## config.mk

```make
export PLATFORM = asap7
export DESIGN_NAME = tqv_periph_initiator
export DESIGN_NICKNAME = d
export VERILOG_FILES = /design/src/rtl/tqv_periph_initiator.sv
export SDC_FILE = /design/constraint.sdc
export NUM_CORES = 1
export LEC_CHECK = 0
export BUFFER_PORTS_ARGS = -buffer_cell BUFx3_ASAP7_75t_R
export CAP_MARGIN = 20
export CORE_MARGIN = 1
export CORE_UTILIZATION = 56
export CORNER = WC
export CTS_CLUSTER_SIZE = 40
export DETAILED_ROUTE_END_ITERATION = 7
export PLACE_DENSITY = 0.84
export SETUP_SLACK_MARGIN = 20.0
export SLEW_MARGIN = 5
export SYNTH_ARGS = -nofsm -noshare
export SYNTH_HDL_FRONTEND = slang
export SYNTH_SLANG_ARGS = --single-unit
```

## constraint.sdc

```tcl
# times in ps, capacitances in fF
create_clock -name clk -period 790 [get_ports clk]
set_clock_uncertainty 15 [all_clocks]
set_input_delay 0 -clock clk [delete_from_list [all_inputs] [get_ports clk]]
set_output_delay 0 -clock clk [all_outputs]
set_load 2 [all_outputs]
```

## src/rtl/tqv_periph_initiator.sv

```systemverilog
// Host-side TinyQV peripheral bus initiator: one transaction in flight, strobes for one cycle per
// wait state until data_ready or TIMEOUT strobe cycles elapse; the response holds until resp_ready.
module tqv_periph_initiator #(
  parameter int ADDR_W  = 6,
  parameter int TIMEOUT = 16
) (
  input  logic              clk,
  input  logic              rst_n,
  input  logic              req_valid,
  output logic              req_ready,
  input  logic              req_write,
  input  logic [1:0]        req_size,
  input  logic [ADDR_W-1:0] req_addr,
  input  logic [31:0]       req_wdata,
  output logic              resp_valid,
  input  logic              resp_ready,
  output logic [1:0]        resp_status,
  output logic [31:0]       resp_rdata,
  output logic              busy,
  output logic [ADDR_W-1:0] bus_address,
  output logic [31:0]       bus_wdata,
  output logic [1:0]        bus_write_n,
  output logic [1:0]        bus_read_n,
  input  logic [31:0]       bus_rdata,
  input  logic              bus_ready
);

  typedef enum logic [1:0] {IDLE, ACCESS, RESP} state_t;

  localparam logic [1:0] ST_OK      = 2'b00;
  localparam logic [1:0] ST_TIMEOUT = 2'b01;
  localparam logic [1:0] ST_ERROR   = 2'b10;
  localparam logic [7:0] TIMER_LAST = 8'(TIMEOUT - 1);

  state_t            state_q, state_d;
  logic [7:0]        timer_q, timer_d;
  logic              write_q, write_d;
  logic [1:0]        size_q, size_d;
  logic [ADDR_W-1:0] bus_address_q, bus_address_d;
  logic [31:0]       bus_wdata_q, bus_wdata_d;
  logic [1:0]        bus_write_n_q, bus_write_n_d;
  logic [1:0]        bus_read_n_q, bus_read_n_d;
  logic              resp_valid_q, resp_valid_d;
  logic [1:0]        resp_status_q, resp_status_d;
  logic [31:0]       resp_rdata_q, resp_rdata_d;
  logic              req_ready_q, req_ready_d;
  logic              busy_q, busy_d;
  logic              req_legal;

  function automatic logic [31:0] size_mask(input logic [1:0] size, input logic [31:0] data);
    case (size)
      2'b00:   size_mask = {24'h0, data[7:0]};
      2'b01:   size_mask = {16'h0, data[15:0]};
      default: size_mask = data;
    endcase
  endfunction

  always_comb begin
    req_legal = 1'b1;
    if (req_size == 2'b11) req_legal = 1'b0;
    if (req_size == 2'b01 && req_addr[0] != 1'b0) req_legal = 1'b0;
    if (req_size == 2'b10 && req_addr[1:0] != 2'b00) req_legal = 1'b0;
  end

  always_comb begin
    state_d       = state_q;
    timer_d       = timer_q;
    write_d       = write_q;
    size_d        = size_q;
    bus_address_d = bus_address_q;
    bus_wdata_d   = bus_wdata_q;
    bus_write_n_d = bus_write_n_q;
    bus_read_n_d  = bus_read_n_q;
    resp_valid_d  = resp_valid_q;
    resp_status_d = resp_status_q;
    resp_rdata_d  = resp_rdata_q;
    req_ready_d   = req_ready_q;

    case (state_q)
      IDLE: begin
        req_ready_d = 1'b1;
        if (req_valid && req_ready_q) begin
          req_ready_d = 1'b0;
          write_d     = req_write;
          size_d      = req_size;
          if (req_legal) begin
            state_d       = ACCESS;
            timer_d       = 8'd0;
            bus_address_d = req_addr;
            bus_wdata_d   = size_mask(req_size, req_wdata);
            bus_write_n_d = req_write ? req_size : 2'b11;
            bus_read_n_d  = req_write ? 2'b11 : req_size;
          end else begin
            // Illegal size/alignment is answered without touching the bus.
            state_d       = RESP;
            resp_valid_d  = 1'b1;
            resp_status_d = ST_ERROR;
            resp_rdata_d  = 32'h0;
          end
        end
      end
      ACCESS: begin
        if (bus_ready) begin
          state_d       = RESP;
          bus_write_n_d = 2'b11;
          bus_read_n_d  = 2'b11;
          resp_valid_d  = 1'b1;
          resp_status_d = ST_OK;
          resp_rdata_d  = write_q ? 32'h0 : size_mask(size_q, bus_rdata);
        end else if (timer_q == TIMER_LAST) begin
          state_d       = RESP;
          bus_write_n_d = 2'b11;
          bus_read_n_d  = 2'b11;
          resp_valid_d  = 1'b1;
          resp_status_d = ST_TIMEOUT;
          resp_rdata_d  = 32'h0;
        end else begin
          timer_d = timer_q + 8'd1;
        end
      end
      RESP: begin
        if (resp_ready) begin
          state_d      = IDLE;
          resp_valid_d = 1'b0;
          req_ready_d  = 1'b1;
        end
      end
      default: begin
        state_d       = IDLE;
        bus_write_n_d = 2'b11;
        bus_read_n_d  = 2'b11;
        resp_valid_d  = 1'b0;
        req_ready_d   = 1'b1;
      end
    endcase

    busy_d = (state_d != IDLE);
  end

  always_ff @(posedge clk or negedge rst_n) begin
    if (!rst_n) begin
      state_q       <= IDLE;
      timer_q       <= 8'd0;
      write_q       <= 1'b0;
      size_q        <= 2'b00;
      bus_address_q <= '0;
      bus_wdata_q   <= 32'h0;
      bus_write_n_q <= 2'b11;
      bus_read_n_q  <= 2'b11;
      resp_valid_q  <= 1'b0;
      resp_status_q <= ST_OK;
      resp_rdata_q  <= 32'h0;
      req_ready_q   <= 1'b1;
      busy_q        <= 1'b0;
    end else begin
      state_q       <= state_d;
      timer_q       <= timer_d;
      write_q       <= write_d;
      size_q        <= size_d;
      bus_address_q <= bus_address_d;
      bus_wdata_q   <= bus_wdata_d;
      bus_write_n_q <= bus_write_n_d;
      bus_read_n_q  <= bus_read_n_d;
      resp_valid_q  <= resp_valid_d;
      resp_status_q <= resp_status_d;
      resp_rdata_q  <= resp_rdata_d;
      req_ready_q   <= req_ready_d;
      busy_q        <= busy_d;
    end
  end

  assign req_ready   = req_ready_q;
  assign resp_valid  = resp_valid_q;
  assign resp_status = resp_status_q;
  assign resp_rdata  = resp_rdata_q;
  assign busy        = busy_q;
  assign bus_address = bus_address_q;
  assign bus_wdata   = bus_wdata_q;
  assign bus_write_n = bus_write_n_q;
  assign bus_read_n  = bus_read_n_q;

endmodule

```

After elaboration in Yosys (flattened, before gate mapping)
Index checks and enable logic that the tools add are counted.
{ "op_classes": {"n_addsub": 1, "n_eq_ne": 14, "mux": 46, "bitwise_logic": 2, "n_reduce_logical": 16} }
{ "op_table": {"columns": ["operator", "count"], "rows": [
  ["case mux 32 bit (2 select lines)", 3],
  ["2-to-1 mux 32 bit", 5],
  ["2-to-1 mux 2 bit", 17],
  ["2-to-1 mux 8 bit", 4],
  ["case mux 2 bit (3 select lines)", 3],
  ["case mux 8 bit (2 select lines)", 1],
  ["!= test 2 bit (second input constant)", 6],
  ["AND reduction 4 bit", 3],
  ["2-to-1 mux 1 bit", 10],
  ["adder 8 x 1 -> 8 bit (second input constant)", 1],
  ["== test 8 x 4 -> 1 bit (second input constant)", 1],
  ["== test 2 x 1 -> 1 bit (second input constant)", 3],
  ["== test 2 bit (second input constant)", 3],
  ["logical NOT 2 bit", 3],
  ["case mux 1 bit (3 select lines)", 2],
  ["nonzero test 2 bit", 3],
  ["AND reduction 5 bit", 1],
  ["case mux 2 bit (2 select lines)", 1],
  ["AND reduction 2 bit", 2],
  ["logical AND 1 bit", 3],
  ["!= test 3 bit (second input constant)", 1],
  ["AND reduction 3 bit", 1],
  ["NOT 1 bit", 2]
]} }
{ "totals": {"regBits": 92, "input_bits": 78, "out_inout_bits": 79, "elab_cells": 92} }

Logic depth before layout (Yosys ltp)
{ "logic_depth": {"depth_word": 8, "mapped_depth": 8, "depth_no_buf": 5} }

Worst setup path after synthesis
Ideal clock, no wire load.
{ "synth_timing": {"path_kind": "register to register", "from": "register timer_q[0]", "to": "register timer_q[7]", "setup_time_ps": 33.9, "t_arrival_ps": 405.2, "required_ps": 741.1, "path_slack_ps": 335.9, "path_stages_with_launch": 7, "n_path_buf": 1, "synth_period_minus_slack_ps": 454.1, "cell_sequence": "DFFASRHQNx1 BUFx3 OR5x1 OR4x1 OR3x1 XOR2x2 AND2x2"} }
{ "synth_via": {"elab_chain_cells": 4, "word_cells_on_any_way": 7, "classes_between": "add/sub: 1; eq/ne: 2; mux: 3; reduce/logical: 1"} }
{ "synth_rtl": {"columns": ["item", "line", "text"], "rows": [
  ["from (decl)", "36", "logic [7:0] timer_q, timer_d;"],
  ["from (signal assigned)", "157", "timer_q <= timer_d;"],
  ["adder 8 x 1 -> 8 bit", "118", "timer_d = timer_q + 8'd1;"],
  ["2-to-1 mux 8 bit", "110", "end else if (timer_q == TIMER_LAST) begin"],
  ["2-to-1 mux 8 bit", "103", "if (bus_ready) begin"],
  ["case mux 8 bit (2 select lines)", "79", "case (state_q)"]
]} }
Several ways; a longest one is shown, not always the timed one. The select of a mux whose other input is x is not followed.
A chain may end at the register's enable or synchronous reset.

Worst setup path after layout
{ "layout_timing": {"from": "register state_q[1]", "to": "register resp_rdata_q[19], in the netlist resp_rdata[19]"} }
{ "layout_via": {"elab_chain_cells": 3, "word_cells_on_any_way": 8, "classes_between": "eq/ne: 4; mux: 1; reduce/logical: 3"} }
{ "layout_rtl": {"columns": ["item", "line", "text"], "rows": [
  ["from (decl)", "35", "state_t state_q, state_d;"],
  ["from (signal assigned)", "156", "state_q <= state_d;"],
  ["== test 2 x 1 -> 1 bit or logical NOT 2 bit (tied branches)", "79", null],
  ["!= test 3 bit (no line), or another cell as far along", null, null],
  ["AND reduction 4 bit (no line)", null, null],
  ["to (signal assigned)", "166", "resp_rdata_q <= resp_rdata_d;"],
  ["to (decl)", "45", "logic [31:0] resp_rdata_q, resp_rdata_d;"]
]} }
Several ways; a longest one is shown, not always the timed one.

==> impl_metrics.py <==
metrics = {
    "critical_path": {
        "r2r_start": "state_q[1]",
        "endpoint_kind": "register",
        "cp_data_required_time_ps": 859,
        "cp_top_family": "simple AND/OR/NAND/NOR gates",
        "path_buf_inv": 2,
        "crit_fanout": 35,
        "worst-setup-path-type": "reg2reg",
        "r2r_cells": 6,
        "cpMostUsedCell": "OR3x2",
        "critPathArrivalTime_ps": 653,
        "cp-start-kind": "register",
        "cpPeakStageDelay_ps": 141,
        "slowest_stage": "DFFASRHQNx1",
        "ff2ff_setup_slack_ps": 206,
        "path_cells": "INVx1, OR3x2, NOR2x2, OR3x2, AO32x1, BUFx2",
        "reg2reg_to": "resp_rdata[19]",
    },
    "routing": {
        "firstDrtPassIters": 4,
        "wl_per_cell_um": 2.49,
        "vias": 6946,
        "wirelength_um": 2490,
        "routed-wl-m4_um": 467,
        "drt_iter0_drc": 209,
        "drcViolationCount": 0,
        "routedLengthm2_um": 578,
        "m3_length_um": 1290,
        "ant_nets": 0,
        "via_per_inst": 6.95,
    },
    "power": {
        "p_sw_w": 0.000199,
        "seqPwrFrac": 0.350,
        "clkPwrFrac": 0.111,
        "irDropWorstVdd_mv": 2.44,
        "p_sw_frac": 0.392,
        "power.total_w": 0.000508,
        "power_density_nw_per_um2": 5050,
        "p_comb_frac": 0.539,
        "intPower_w": 0.000308,
        "leakage_nw": 1160,
    },
    "worst_hold_path": {
        "worstHoldStart": "bus_rdata[26]",
        "hp-class": "in2reg",
        "hold_depth": 5,
        "min_to": "resp_rdata[26]",
    },
    "cells_and_area": {
        "fin_cells": 999,
        "n_antenna_cell": 0,
        "nets": 996,
        "fill_cells": 231,
        "drive_gt1_frac": 0.554,
        "syn_to_final_growth_pct": 67.2,
    },
    "floorplan": {
        "die_h_um": 12.4,
        "fp.coreArea_um2": 106,
        "row_count": 38,
        "start_util": 0.568,
        "die_w_um": 12.4,
        "ios": 157,
        "die_area_um2": 153,
    },
    "sta": {
        "tightest_slew_ps": 284,
        "finalHoldViolations": 23,
        "maxSlewHeadroom": 0.114,
        "fmax_mhz": 1710,
        "worst_hold_slack_ps": -31.7,
        "setup_tns_ps": 0,
        "setup_viol": 0,
        "drv_slew": 0,
        "grt_setup_unrepaired": "no",
        "min_period_over_period": 0.740,
        "min_period_ps": 584,
        "layout_setup_ws_ps": 206,
    },
    "cts": {
        "numCtsBuffers": 9,
        "clock_sinks": 92,
        "clk_latency_ps": 116,
        "cts_max_level": 3,
        "cts_resized": 0,
        "clock-root-buffer": "BUFx2",
        "clk_path_buf_depth": 2,
        "cts_tree": "built",
        "clkTransAtPathRegs_ps": 87,
        "hold_buffers": 141,
        "post-cts-setup-buffers": 0,
    },
    "place": {
        "dp_slack_ps": 291,
        "routabilityCongestion": 0.543,
        "dp.cells": 674,
        "io_buffers": 156,
        "dp_hpwl_um": 975,
    },
    "synth": {
        "synth_top_cell_area_share": 0.580,
        "synth_area_leader_cell": "DFFASRHQNx1",
        "syn_inst": 391,
        "ys_top_cells_by_count": "DFFASRHQNx1 (92), INVx1 (84), AO21x1 (29)",
        "ys.warnings.count": 1,
        "synthTopCellsByArea": "DFFASRHQNx1 (58%), INVx1 (6.1%), AO22x1 (5.2%), AO32x1 (4.7%), AO21x1 (4.2%)",
        "ys_types": 29,
        "synth_area_per_cell_um2": 0.154,
        "synth.most_common_cell": "DFFASRHQNx1",
        "synthFlopType": "DFFASRHQNx1",
        "syn_area_um2": 60.2,
        "synth-seq-cells": 92,
        "synth-seq-area-share": 0.580,
        "async_flop_share": 1.00,
    },
    "global_route": {
        "grt_max_degree": 69,
        "grt_pass1_vias": 5109,
        "grt_usage": 0.129,
        "grt_pass1_wl_um": 2500,
        "grt_remaining_overflow": 0,
    },
    "run_status": {
        "failed_checks": "negative hold slack",
        "status": "finished with violations",
    },
    "flow_run": {
        "maxCapViolations": 0,
    },
}
## cell type report
type	instances	area, um^2	share of cell area
timing repair buffer	468	36.5	0.363
sequential	92	34.9	0.347
multi-input combinational	170	17.9	0.178
tie	92	4.02	0.0400
inverter	85	3.73	0.0371
tap	76	2.22	0.0220
clock buffer	13	1.05	0.0104
clock inverter	3	0.262	0.00261
## worst max-delay path by stage
stage	startpoint	endpoint	cells after the start
after floorplan	timer_q[0]	timer_q[7]	6
after global placement	state_q[0]	bus_wdata[16]	4
after detailed placement	state_q[1]	resp_rdata[19]	5
after CTS	state_q[1]	resp_rdata[25]	6
after global routing	state_q[1]	resp_rdata[29]	6
final	state_q[1]	resp_rdata[19]	6
## worst min-delay path, cell delays in order
cell and delay (ps):
BUFx2 23, BUFx3 25, BUFx2 27, AO32x1 36, BUFx2 29
## cell families after synthesis
family / share of synthesized area
AOI/OAI and AO/OA: 0.178
xor gates and xnor gates: 0.00800
buffers and inverters: 0.122
DFF: 0.580
other: 0.000727
and+or+nand+nor: 0.112
## state kept, by name, summed over array words and instances, names as in the netlist
name and flops:
busy 1, bus_address 6, timer_q 8, resp_rdata 32, write_q 1, resp_valid 1
req_ready 1, bus_wdata 32, resp_status 2, state_q 2, size_q 2, bus_read_n 2
bus_write_n 2
## through the flow
stage,area [um^2],hold slack (ps),utilization
2_1_floorplan,64.1,-57.8,-
4_1_cts,88.2,-97.8,0.834
5_1_grt,101,-33.9,0.951
3_3_place_gp,76.6,17.5,0.724
3_5_place_dp,76.6,17.9,0.724
6_report,101,-31.7,0.951
## metal layers
metal	vias to the layer above	part of all wire	GRT usage
M1	2242	-	-
M2	3483	0.23	0.256
M3	1072	0.52	0.286
M4	149	0.19	0.0492
M5	0	0.060	0.0400
M6	0	0	0
M7	-	0	0
## power by group through the flow
stage	registers [W]	clock network [W]	logic, W
after global routing	0.000179	0.0000571	0.000281
after floorplan	0.000170	0	0.000139
final	0.000178	0.0000565	0.000274
after CTS	0.000171	0.0000513	0.000228
after global placement	0.000173	0	0.000197
after detailed placement	0.000174	0	0.000200
## layout by cell type (no fill, tap or decap), drive strengths merged
cell type,n
OA21,8
NAND2,8
OR2,2
DFFASRHQN,92
AO22,24
OR4,2
NOR2,10
OA22,1
AOI211,1
OAI22,1
OR5,6
AND3,27
INV,88
AO21,29
OA31,1
AO32,24
OR3,7
OAI21,6
AND4,3
TIEHI,92
XOR2,3
BUF,481
AND2,7
No activity file was read; power rests on OpenSTA's default activity.
